==> config.mk <==
export PLATFORM = ihp-sg13g2
export DESIGN_NAME = serial_add_ctrl
export DESIGN_NICKNAME = d
export VERILOG_FILES = /design/src/rtl/serial_add_pkg.sv /design/src/rtl/half_adder.sv /design/src/rtl/serial_add_ctrl.sv
export SDC_FILE = /design/constraint.sdc
export NUM_CORES = 1
export LEC_CHECK = 0
export ABC_AREA = 1
export BUFFER_PORTS_ARGS = -buffer_cell sg13g2_buf_2
export CELL_PAD_IN_SITES_DETAIL_PLACEMENT = 0
export CELL_PAD_IN_SITES_GLOBAL_PLACEMENT = 1
export CORE_MARGIN = 24
export CORE_UTILIZATION = 40
export DETAILED_ROUTE_END_ITERATION = 6
export PLACE_DENSITY = 0.79
export SLEW_MARGIN = 20
export SYNTH_ARGS = -nofsm -noshare
export SYNTH_HDL_FRONTEND = slang
export SYNTH_SLANG_ARGS = --single-unit
export TNS_END_PERCENT = 20
==> constraint.sdc <==
create_clock -name clk -period 1 [get_ports clk]
set_input_delay 0.2 -clock clk [delete_from_list [all_inputs] [get_ports clk]]
set_output_delay 0.2 -clock clk [all_outputs]
set_load 0.02 [all_outputs]
==> src/rtl/serial_add_pkg.sv <==
// Shared definitions for the bit-serial adder sequencer: FSM encodings and
// the bit-counter width helper.
package serial_add_pkg;

  typedef enum logic [1:0] {
    ST_IDLE  = 2'd0,
    ST_SHIFT = 2'd1,
    ST_DONE  = 2'd2
  } state_t;

  // Counter must index bits 0..width-1; never narrower than one bit.
  function automatic int cnt_width(input int width);
    return (width <= 2) ? 1 : $clog2(width);
  endfunction

endpackage

==> src/rtl/half_adder.sv <==
// One-bit half adder cell, the building block of the serial full-add stage.
module half_adder (
  input  logic a,
  input  logic b,
  output logic sum,
  output logic carry
);

  assign sum   = a ^ b;
  assign carry = a & b;

endmodule

==> src/rtl/serial_add_ctrl.sv <==
// Bit-serial WIDTH-bit adder: accepts operands on a valid/ready handshake,
// adds one bit per clock LSB-first, and presents sum and carry on a result handshake.
module serial_add_ctrl #(
  parameter int WIDTH = 8
) (
  input  logic             clk,
  input  logic             rst,
  input  logic             in_valid,
  output logic             in_ready,
  input  logic [WIDTH-1:0] a_in,
  input  logic [WIDTH-1:0] b_in,
  output logic             out_valid,
  input  logic             out_ready,
  output logic [WIDTH-1:0] sum_out,
  output logic             carry_out,
  output logic             busy
);

  import serial_add_pkg::*;

  localparam int             CW       = cnt_width(WIDTH);
  localparam logic [CW-1:0]  CNT_LAST = CW'(WIDTH - 1);

  state_t           state_q, state_d;
  logic [WIDTH-1:0] a_q, a_d;
  logic [WIDTH-1:0] b_q, b_d;
  logic [WIDTH-1:0] result_q, result_d;
  logic             carry_q, carry_d;
  logic [CW-1:0]    cnt_q, cnt_d;

  logic s1, c1, s, c2;

  // Full add built from two half adders; the carries can never both be set.
  half_adder ha0 (
    .a     (a_q[0]),
    .b     (b_q[0]),
    .sum   (s1),
    .carry (c1)
  );

  half_adder ha1 (
    .a     (s1),
    .b     (carry_q),
    .sum   (s),
    .carry (c2)
  );

  always_ff @(posedge clk or posedge rst) begin
    if (rst) begin
      state_q <= ST_IDLE;
    end else begin
      state_q <= state_d;
    end
  end

  always_comb begin
    state_d = state_q;
    case (state_q)
      ST_IDLE:  if (in_valid)           state_d = ST_SHIFT;
      ST_SHIFT: if (cnt_q == CNT_LAST)  state_d = ST_DONE;
      ST_DONE:  if (out_ready)          state_d = ST_IDLE;
      default:                          state_d = ST_IDLE;
    endcase
  end

  always_comb begin
    in_ready  = (state_q == ST_IDLE);
    out_valid = (state_q == ST_DONE);
    busy      = (state_q == ST_SHIFT) || (state_q == ST_DONE);
  end

  always_comb begin
    a_d      = a_q;
    b_d      = b_q;
    result_d = result_q;
    carry_d  = carry_q;
    cnt_d    = cnt_q;
    if (state_q == ST_IDLE && in_valid) begin
      a_d      = a_in;
      b_d      = b_in;
      result_d = '0;
      carry_d  = 1'b0;
      cnt_d    = '0;
    end else if (state_q == ST_SHIFT) begin
      a_d      = a_q >> 1;
      b_d      = b_q >> 1;
      result_d = {s, result_q[WIDTH-1:1]};
      carry_d  = c1 | c2;
      cnt_d    = cnt_q + 1'b1;
    end
  end

  always_ff @(posedge clk or posedge rst) begin
    if (rst) begin
      a_q      <= '0;
      b_q      <= '0;
      result_q <= '0;
      carry_q  <= 1'b0;
      cnt_q    <= '0;
    end else begin
      a_q      <= a_d;
      b_q      <= b_d;
      result_q <= result_d;
      carry_q  <= carry_d;
      cnt_q    <= cnt_d;
    end
  end

  assign sum_out   = result_q;
  assign carry_out = carry_q;

endmodule

==> impl_metrics.ini, run 1 <==
[outcome]
status = completed

[cells_and_area]
n_fill_cell = 318
drive_above_1_share_pct = 25.9
antenna-diode-count = 0
nets = 217
postLayoutCellArea_um2 = 2900
synthToLayoutAreaGrowth_pct = 21.6

[synth]
syn_area_um2 = 2380
synth_top_area_share_pct = 61.7
synth_top_area_cell = dfrbpq_1
synth.distinct_cells = 17
ys_seq_elements = 30
syn_area_per_cell_um2 = 16.4
syn-num-nets = 165
ys_seq_area_share_pct = 61.7
syn_inst = 145
synth_area_leaders = dfrbpq_1 (62%), nand2_1 (15%), a22oi_1 (6.4%)
ys.warnings.count = 1

[power_and_ir_drop]
p_per_area_nw_per_um2 = 1540
power_switching_mw = 1.26
share_comb_of_total_power_pct = 28.8
power_frac_clock_pct = 13.8
p_leak_nw = 179
p_seq_share_pct = 57.4
internal_power_mw = 3.21
vdd_drop_max_uv = 12000
switching_share_pct = 28.2

[place]
routabilityCongestion = 0.479
dpl_cell_area_um2 = 2750
place_hpwl_um = 3410
io_buffer_count = 31

[timing]
skew_ps = 3.90
hold_violations = 0
min_period_ps = 929
drv_fanout = 0
fin_setup_tns_ps = 0
finalMaxSlewViolations = 0
setup_viol_count_final = 0
fmax_ghz = 1.08
rsz0062_at_grt = false
fin_crit_sh_pct = 92.9
tightest_slew_ps = 203
maxSlewHeadroom_pct = 91.9

[route]
drt_pass1_iterations = 4
route.metal3.wl_um = 1830
vias = 1090
avgRoutedWirePerCell_um = 22.5
antenna_left = 0
remaining_drc_errors = 0
metal2_length_um = 2520
vias_per_cell = 5.53
routed_wirelength_um = 4430
drt-initial-drc-count = 64
wl_metal4_um = 68

[global_routing]
grt_pass1_wl_um = 7200
overflow = 0
antenna_found_initial = 0
grt_max_degree = 9
grt_pass1_vias = 1194
grt_usage_pct = 4.25

[worst_setup_path]
crit_required_ps = 800
path_common_cell = inv_1
worstPathCellList = inv_1 > nor2_2 > inv_1 > nand2_1 > buf_2
critPathLaunch = state_q[1]
worstSetupEndpointType = primary output
cp_slowest_cell = dfrbpq_2
path_max_fanout = 3
critPathKind = register to primary output
critPathArrivalTime_ps = 730
startpoint_type = register
reg2reg_from = state_q[1]
critical_path.max_stage_delay_ps = 200

[hold_path]
worstHoldStart = out_ready
hold_path.class = input pin to register

[die]
io_pins = 32
die_h_um = 125
die-area_um2 = 15700
core_area_um2 = 5520
tap_cells = 0
placementRows = 19
die_x_um = 125
start_util_pct = 43.2

[clock_tree]
cts_root_buffer = buf_4
numCtsBuffers = 9
tritoncts = built
clockBufferDepth = 2
cts.sinks = 30
path_clk_slew_ps = 40
holdBufCountCts = 0
htreeDepth = 3
clk_latency_ps = 210

[run]
cap_violations = 0
## power by group through the flow
stage	Sequential [mW]	Combinational, mW	Clock (mW)
floorplan	2.61	0.791	0
global placement	2.57	1.25	0
detailed placement	2.59	1.28	0
CTS	2.57	1.29	0.634
global route	2.62	1.47	0.691
finish	2.57	1.29	0.618
## worst paths after layout
kind	depth (start not counted)	slack, ps	to
worst min-delay path	2	150	state_q[1]
worst max-delay path	5	70	busy
min in group asynchronous	2	340	b_q[2]
worst min register to register	2	290	cnt_q[2]
worst max register to register	7	100	sum_out[0]
max in group asynchronous	3	390	cnt_q[0]
## registers in the layout (all words and copies together) (netlist names)
signal and cells:
carry_out 1, state_q 2, b_q 8, sum_out 8, cnt_q 3, a_q 8
## critical path: cells and delay by family (launching register included)
family        cells  cell delay [ps]
buf+inv           3              220
flops             1              200
simple gates      2              100
## what timing repair did
action | 4_1_cts | 5_1_grt
setup endpoints to repair | 0 | 15
setup buffers | 0 | 0
resized for setup | 0 | 4
## logic make-up (layout without fill, tap and decap cells)
family,Yosys count,in the layout,synth area share (%)
and+or+nand+nor,62,62,19.9
DFF,30,30,61.7
AOI/OAI and AO/OA,28,28,11.9
buffers and inverters,25,77,6.55
## metrics by stage
stage                     setup WS [ps]  cells  hold slack, ps  total power [mW]  util (%)
after global routing               7.71    197             140              4.78      52.6
after floorplan                    73.8    145             264              3.40         -
final                              71.1    197             145              4.47      52.6
after global placement             98.4    186             278              3.82      49.8
after CTS                          11.7    197             139              4.49      52.4
after detailed placement           85.9    186             279              3.87      49.8
## layout make-up
cell class / count / area, µm² / area share [%]
multi-input cells: 90 / 762 / 26.3
flip-flops and latches: 30 / 1470 / 50.8
clock buffers: 9 / 131 / 4.51
clock inverters: 2 / 10.9 / 0.375
repair buffers: 46 / 414 / 14.3
inverters: 20 / 111 / 3.82
## synth_stat cells
master     n
buf_4      1
a22oi_1   14
inv_2      1
nor2_1     4
nand2_2    1
o21ai_1   11
nor2_2     1
a21oi_1    2
nand2_1   50
nand3_1    2
inv_1     19
a21o_1     1
nor3_1     3
dfrbpq_1  30
nor3_2     1
buf_2      1
buf_1      3
## placed cells by master (no fill, tap or decap)
cell type / n
nand2_1: 50
buf_2: 35
dfrbpq_1: 29
inv_1: 21
a22oi_1: 14
o21ai_1: 11
buf_1: 10
buf_4: 9
nor3_1: 3
nor2_1: 3
nor2_2: 2
a21oi_1: 2
nand3_1: 2
nand2_2: 1
inv_2: 1
nor3_2: 1
a21o_1: 1
buf_8: 1
dfrbpq_2: 1
## metal layers
| metal | track usage, % | share of wire (%) |
|---|---|---|
| Metal2 | 11.3 | 57 |
| Metal5 | 0 | 0 |
| Metal4 | 0 | 1.5 |
| Metal3 | 6.29 | 41 |
(Power assumes the default switching activity.)
==> inputs of run 2 (changes only) <==
--- a/config.mk
+++ b/config.mk
@@ -12,9 +12,10 @@
 export CORE_MARGIN = 24
 export CORE_UTILIZATION = 40
 export DETAILED_ROUTE_END_ITERATION = 6
-export PLACE_DENSITY = 0.79
+export PLACE_DENSITY = 0.78
 export SLEW_MARGIN = 20
 export SYNTH_ARGS = -nofsm -noshare
 export SYNTH_HDL_FRONTEND = slang
+export SYNTH_HIERARCHICAL = 1
 export SYNTH_SLANG_ARGS = --single-unit
 export TNS_END_PERCENT = 20
==> impl_metrics.ini, run 2 <==
[clock_tree]
clk_latency_ps = 220
numCtsBuffers = 9
tritoncts = built
cts_root_buffer = buf_4
cts.sinks = 30
path_clk_slew_ps = 40
htreeDepth = 3
clockBufferDepth = 2
holdBufCountCts = 0

[hold_path]
hold_path.class = input pin to register

[place]
io_buffer_count = 31
place_hpwl_um = 3550
dpl_cell_area_um2 = 2980
dpl.cell_count = 212
routabilityCongestion = 0.483
place_ws_ps = 82.3

[route]
drt-initial-drc-count = 44
remaining_drc_errors = 0
antenna_left = 0
vias = 1154
avgRoutedWirePerCell_um = 20.2
drt_pass1_iterations = 4
vias_per_cell = 5.11
routed_wirelength_um = 4560

[timing]
min_period_ps = 929
fmax_ghz = 1.08
finalMaxSlewViolations = 0
drv_fanout = 0
maxSlewHeadroom_pct = 92.1
worst_slack_ps = 71.1
skew_ps = 6.26
rsz0062_at_grt = false
holdWs_ps = 123
setup_viol_count_final = 0
fin_setup_tns_ps = 0
fin_crit_sh_pct = 92.9
hold_violations = 0
tightest_slew_ps = 199

[worst_setup_path]
startpoint_type = register
worstPathCellList = buf_1 > o21ai_1 > buf_4 > buf_1 > nand2_1 > nand2_1
path_max_fanout = 6
critPathArrivalTime_ps = 1030
worstSetupEndpointType = register
critical_path.max_stage_delay_ps = 200
cp_slowest_cell = dfrbpq_2
crit_required_ps = 1100
critPathKind = register to register

[synth]
syn_area_per_cell_um2 = 15.4
syn-num-nets = 192
synth.distinct_cells = 16
ys.warnings.count = 5
synth_top_area_cell = dfrbpq_1
synth_ff_type = dfrbpq_1
ys_seq_elements = 30
syn_inst = 172
synth_top_area_share_pct = 55.3
syn_area_um2 = 2660
synth_top_cells_by_count = nand2_1 (59), dfrbpq_1 (30), nor2b_1 (23)
synth.most_common_cell = nand2_1
synth_area_leaders = dfrbpq_1 (55%), nand2_1 (16%), nor2b_1 (7.9%)
ys_seq_area_share_pct = 55.3

[global_routing]
grt_pass1_wl_um = 7100
antenna_found_initial = 0
grt_pass1_vias = 1197
grt_max_degree = 9
grt_usage_pct = 4.10
overflow = 0

[power_and_ir_drop]
p_leak_nw = 200
fin_total_pwr_mw = 4.43
p_per_area_nw_per_um2 = 1410
vdd_drop_max_uv = 16700

[cells_and_area]
synthToLayoutAreaGrowth_pct = 18.6
stdcell_count = 226
layout_common_cells = nand2_1 (59), buf_2 (34), dfrbpq_1 (28), nor2b_1 (23), inv_1 (18)
nets = 246
postLayoutCellArea_um2 = 3150
drive_above_1_share_pct = 26.5
mostFrequentLayoutCell = nand2_1
n_fill_cell = 372
fin_util_pct = 51.4
antenna-diode-count = 0

[die]
io_pins = 32
die_x_um = 129
die-area_um2 = 16800
die_h_um = 129
placementRows = 20
core_area_um2 = 6130
tap_cells = 0
start_util_pct = 43.3

[outcome]
status = completed

[run]
cap_violations = 0
-- run 2: where the power goes --
part / switching (mW) / internal, mW / total, mW
registers: 0.188 / 2.32 / 2.51
clock network: 0.286 / 0.334 / 0.620
logic: 0.733 / 0.569 / 1.30
total: 1.21 / 3.23 / 4.43
-- run 2: final timing paths --
kind,to,cells past startpoint,from,slack [ps]
max in group asynchronous,a_q[6],3,rst,460
min,state_q[1],2,out_ready,120
min in group asynchronous,b_q[4],2,rst,320
max reg2reg,b_q[0],6,state_q[0],70
max,b_q[0],6,state_q[0],70
min reg2reg,cnt_q[2],2,cnt_q[2],290
-- run 2: layout make-up --
| type | instances | area [µm²] | area share [%] |
|---|---|---|---|
| clock inverters | 2 | 10.9 | 0.346 |
| repair buffers | 49 | 441 | 14.0 |
| clock buffers | 9 | 131 | 4.15 |
| multi-input cells | 117 | 985 | 31.3 |
| inverters | 19 | 109 | 3.46 |
| flip-flops and latches | 30 | 1470 | 46.8 |
-- run 2: worst max-delay path: cells and delay by family, from the launching register on --
kind | cells | cell delay (ps)
DFF | 1 | 200
and+or+nand+nor | 2 | 100
buffers and inverters | 3 | 360
AOI/OAI and AO/OA | 1 | 160
-- run 2: routing by layer --
| metal | track usage (%) | up-vias | wire length, µm |
|---|---|---|---|
| Metal3 | 6.87 | 9 | 2100 |
| Metal5 | 0 | - | 0 |
| Metal1 | - | 654 | - |
| Metal4 | 0 | 0 | 14 |
| Metal2 | 9.85 | 491 | 2440 |
-- run 2: timing repair --
item,CTS,global route
pin swaps,1,0
setup endpoints to repair,1,1
setup buffers,1,2
hold endpoints to repair,0,0
gates resized for setup,3,2
-- run 2: logic make-up after synthesis --
kind of cell / Yosys count / share of synthesized area, %
DFF: 30 / 55.3
and+or+nand+nor: 97 / 29.7
AOI/OAI and AO/OA: 18 / 6.15
buffers and inverters: 25 / 7.72
xor gates and xnor gates: 2 / 1.09
==> inputs of run 3 (changes only) <==
--- a/config.mk
+++ b/config.mk
@@ -10,12 +10,11 @@
 export CELL_PAD_IN_SITES_DETAIL_PLACEMENT = 0
 export CELL_PAD_IN_SITES_GLOBAL_PLACEMENT = 1
 export CORE_MARGIN = 24
-export CORE_UTILIZATION = 40
+export CORE_UTILIZATION = 42
 export DETAILED_ROUTE_END_ITERATION = 6
-export PLACE_DENSITY = 0.78
+export PLACE_DENSITY = 0.83
 export SLEW_MARGIN = 20
 export SYNTH_ARGS = -nofsm -noshare
 export SYNTH_HDL_FRONTEND = slang
-export SYNTH_HIERARCHICAL = 1
 export SYNTH_SLANG_ARGS = --single-unit
 export TNS_END_PERCENT = 20
==> impl_metrics.ini, run 3 (synthesis results as in run 1) <==
[place]
routabilityCongestion = 0.489
dpl_cell_area_um2 = 2730
dpl.cell_count = 185
io_buffer_count = 31
place_hpwl_um = 3480

[global_routing]
antenna_found_initial = 0
overflow = 0
grt_usage_pct = 4.26
grt_max_degree = 9
grt_pass1_wl_um = 7100
grt_pass1_vias = 1142

[power_and_ir_drop]
vdd_drop_max_uv = 8810
switching_share_pct = 27.9
p_leak_nw = 167
power_switching_mw = 1.25
power_frac_clock_pct = 13.6
share_comb_of_total_power_pct = 29.3
p_per_area_nw_per_um2 = 1550
fin_total_pwr_mw = 4.50
p_seq_share_pct = 57.1
internal_power_mw = 3.25

[clock_tree]
cts_root_buffer = buf_4
path_clk_slew_ps = 40
cts_setup_buffers = 0
tritoncts = built
htreeDepth = 3
cts.sinks = 30
numCtsBuffers = 9
clk_latency_ps = 220
clockBufferDepth = 2

[route]
avgRoutedWirePerCell_um = 22.7
remaining_drc_errors = 0
antenna_left = 0
vias_per_cell = 5.49
vias = 1076
drt-initial-drc-count = 75
routed_wirelength_um = 4440
drt_pass1_iterations = 4

[timing]
skew_ps = 4.77
fin_crit_sh_pct = 94.6
drv_fanout = 0
hold_violations = 0
rsz0062_at_grt = true
setup_viol_count_final = 0
min_period_ps = 946
maxSlewHeadroom_pct = 92.7
fmax_ghz = 1.06
tightest_slew_ps = 183
finalMaxSlewViolations = 0

[worst_setup_path]
critPathArrivalTime_ps = 750
crit_required_ps = 800
worstSetupEndpointType = primary output
path_max_fanout = 8
startpoint_type = register
critPathKind = register to primary output

[cells_and_area]
stdcell_count = 196
multi_input_area_um2 = 758
drive_above_1_share_pct = 27.0
synthToLayoutAreaGrowth_pct = 21.8
n_fill_cell = 321
postLayoutCellArea_um2 = 2900
nets = 216
antenna-diode-count = 0
layout_common_cells = nand2_1 (50), buf_2 (35), dfrbpq_1 (28), inv_1 (20), a22oi_1 (14)
regArea_um2 = 1470
mostFrequentLayoutCell = nand2_1

[hold_path]
hold_path.class = input pin to register

[die]
die_h_um = 123
core_area_um2 = 5380
die_x_um = 123
tap_cells = 0
start_util_pct = 44.3
die-area_um2 = 15200
placementRows = 19
io_pins = 32

[run]
cap_violations = 0

[outcome]
status = completed
-- run 3: changes by cell type in the layout (fill, tap and decap cells not counted), moves of 2 or more --
| cell | before | now |
|---|---|---|
| nor2b_2 | 4 | 0 |
| nand2_2 | 3 | 1 |
| inv_1 | 18 | 20 |
| nor2_2 | 3 | 1 |
| a22oi_1 | 0 | 14 |
| nor3_1 | 0 | 3 |
| o21ai_1 | 15 | 11 |
| inv_2 | 3 | 1 |
| buf_1 | 13 | 8 |
| xor2_1 | 2 | 0 |
| nor2b_1 | 23 | 0 |
| nand2_1 | 59 | 50 |
-- run 3: final timing paths --
kind / from / to / slack, ps / cells after the start
worst max-delay path: state_q[1] / busy / 50 / 5
worst min-delay path: out_ready / state_q[1] / 130 / 2
worst max register to register: state_q[1] / a_q[3] / 90 / 5
worst min register to register: b_q[6] / b_q[6] / 290 / 2
max in group asynchronous: rst / cnt_q[0] / 440 / 3
min in group asynchronous: rst / sum_out[6] / 330 / 2
-- run 3: routing by layer --
layer	vias to the layer above	global-route usage, %	wire length [µm]	share of wire, %
Metal4	0	0	55	1.2
Metal1	593	-	-	-
Metal3	17	6.27	1850	42
Metal2	466	11.4	2540	57
Metal5	-	0	0	0
-- run 3: critical path, cell delays in order (launching register included) --
cell	delay [ps]
dfrbpq_2	210
inv_4	30
nand2_2	60
buf_8	90
nand2_1	40
buf_2	100
-- run 3: cell type report --
| class | count | share of cell area (%) |
|---|---|---|
| clock buffer | 9 | 4.50 |
| clock inverter | 2 | 0.375 |
| inverter | 20 | 4.00 |
| multi-input combinational | 90 | 26.1 |
| sequential | 30 | 50.7 |
| timing repair buffer | 45 | 14.2 |
-- run 3: power by group through the flow --
stage | Clock [mW] | Sequential [mW] | Combinational (mW)
4_1_cts | 0.636 | 2.56 | 1.29
2_1_floorplan | 0 | 2.61 | 0.791
5_1_grt | 0.683 | 2.61 | 1.50
3_3_place_gp | 0 | 2.56 | 1.23
6_report | 0.614 | 2.57 | 1.32
3_5_place_dp | 0 | 2.58 | 1.26
-- run 3: stage by stage --
step / setup TNS, ps / utilization [%] / hold WS, ps / setup slack, ps
after floorplan: 0 / - / 264 / 73.8
after global placement: 0 / 50.7 / 280 / 52.3
after detailed placement: 0 / 50.7 / 287 / 39.6
after CTS: 0 / 53.5 / 124 / 6.26
after global routing: -0.887 / 54.0 / 125 / -0.887
final: 0 / 54.0 / 130 / 54.1
-- run 3: timing repair --
item / in CTS / in global routing
setup endpoints to repair: 1 / 16
hold endpoints to repair: 0 / 0
gates resized for setup: 3 / 8
hold buffers: 0 / 0
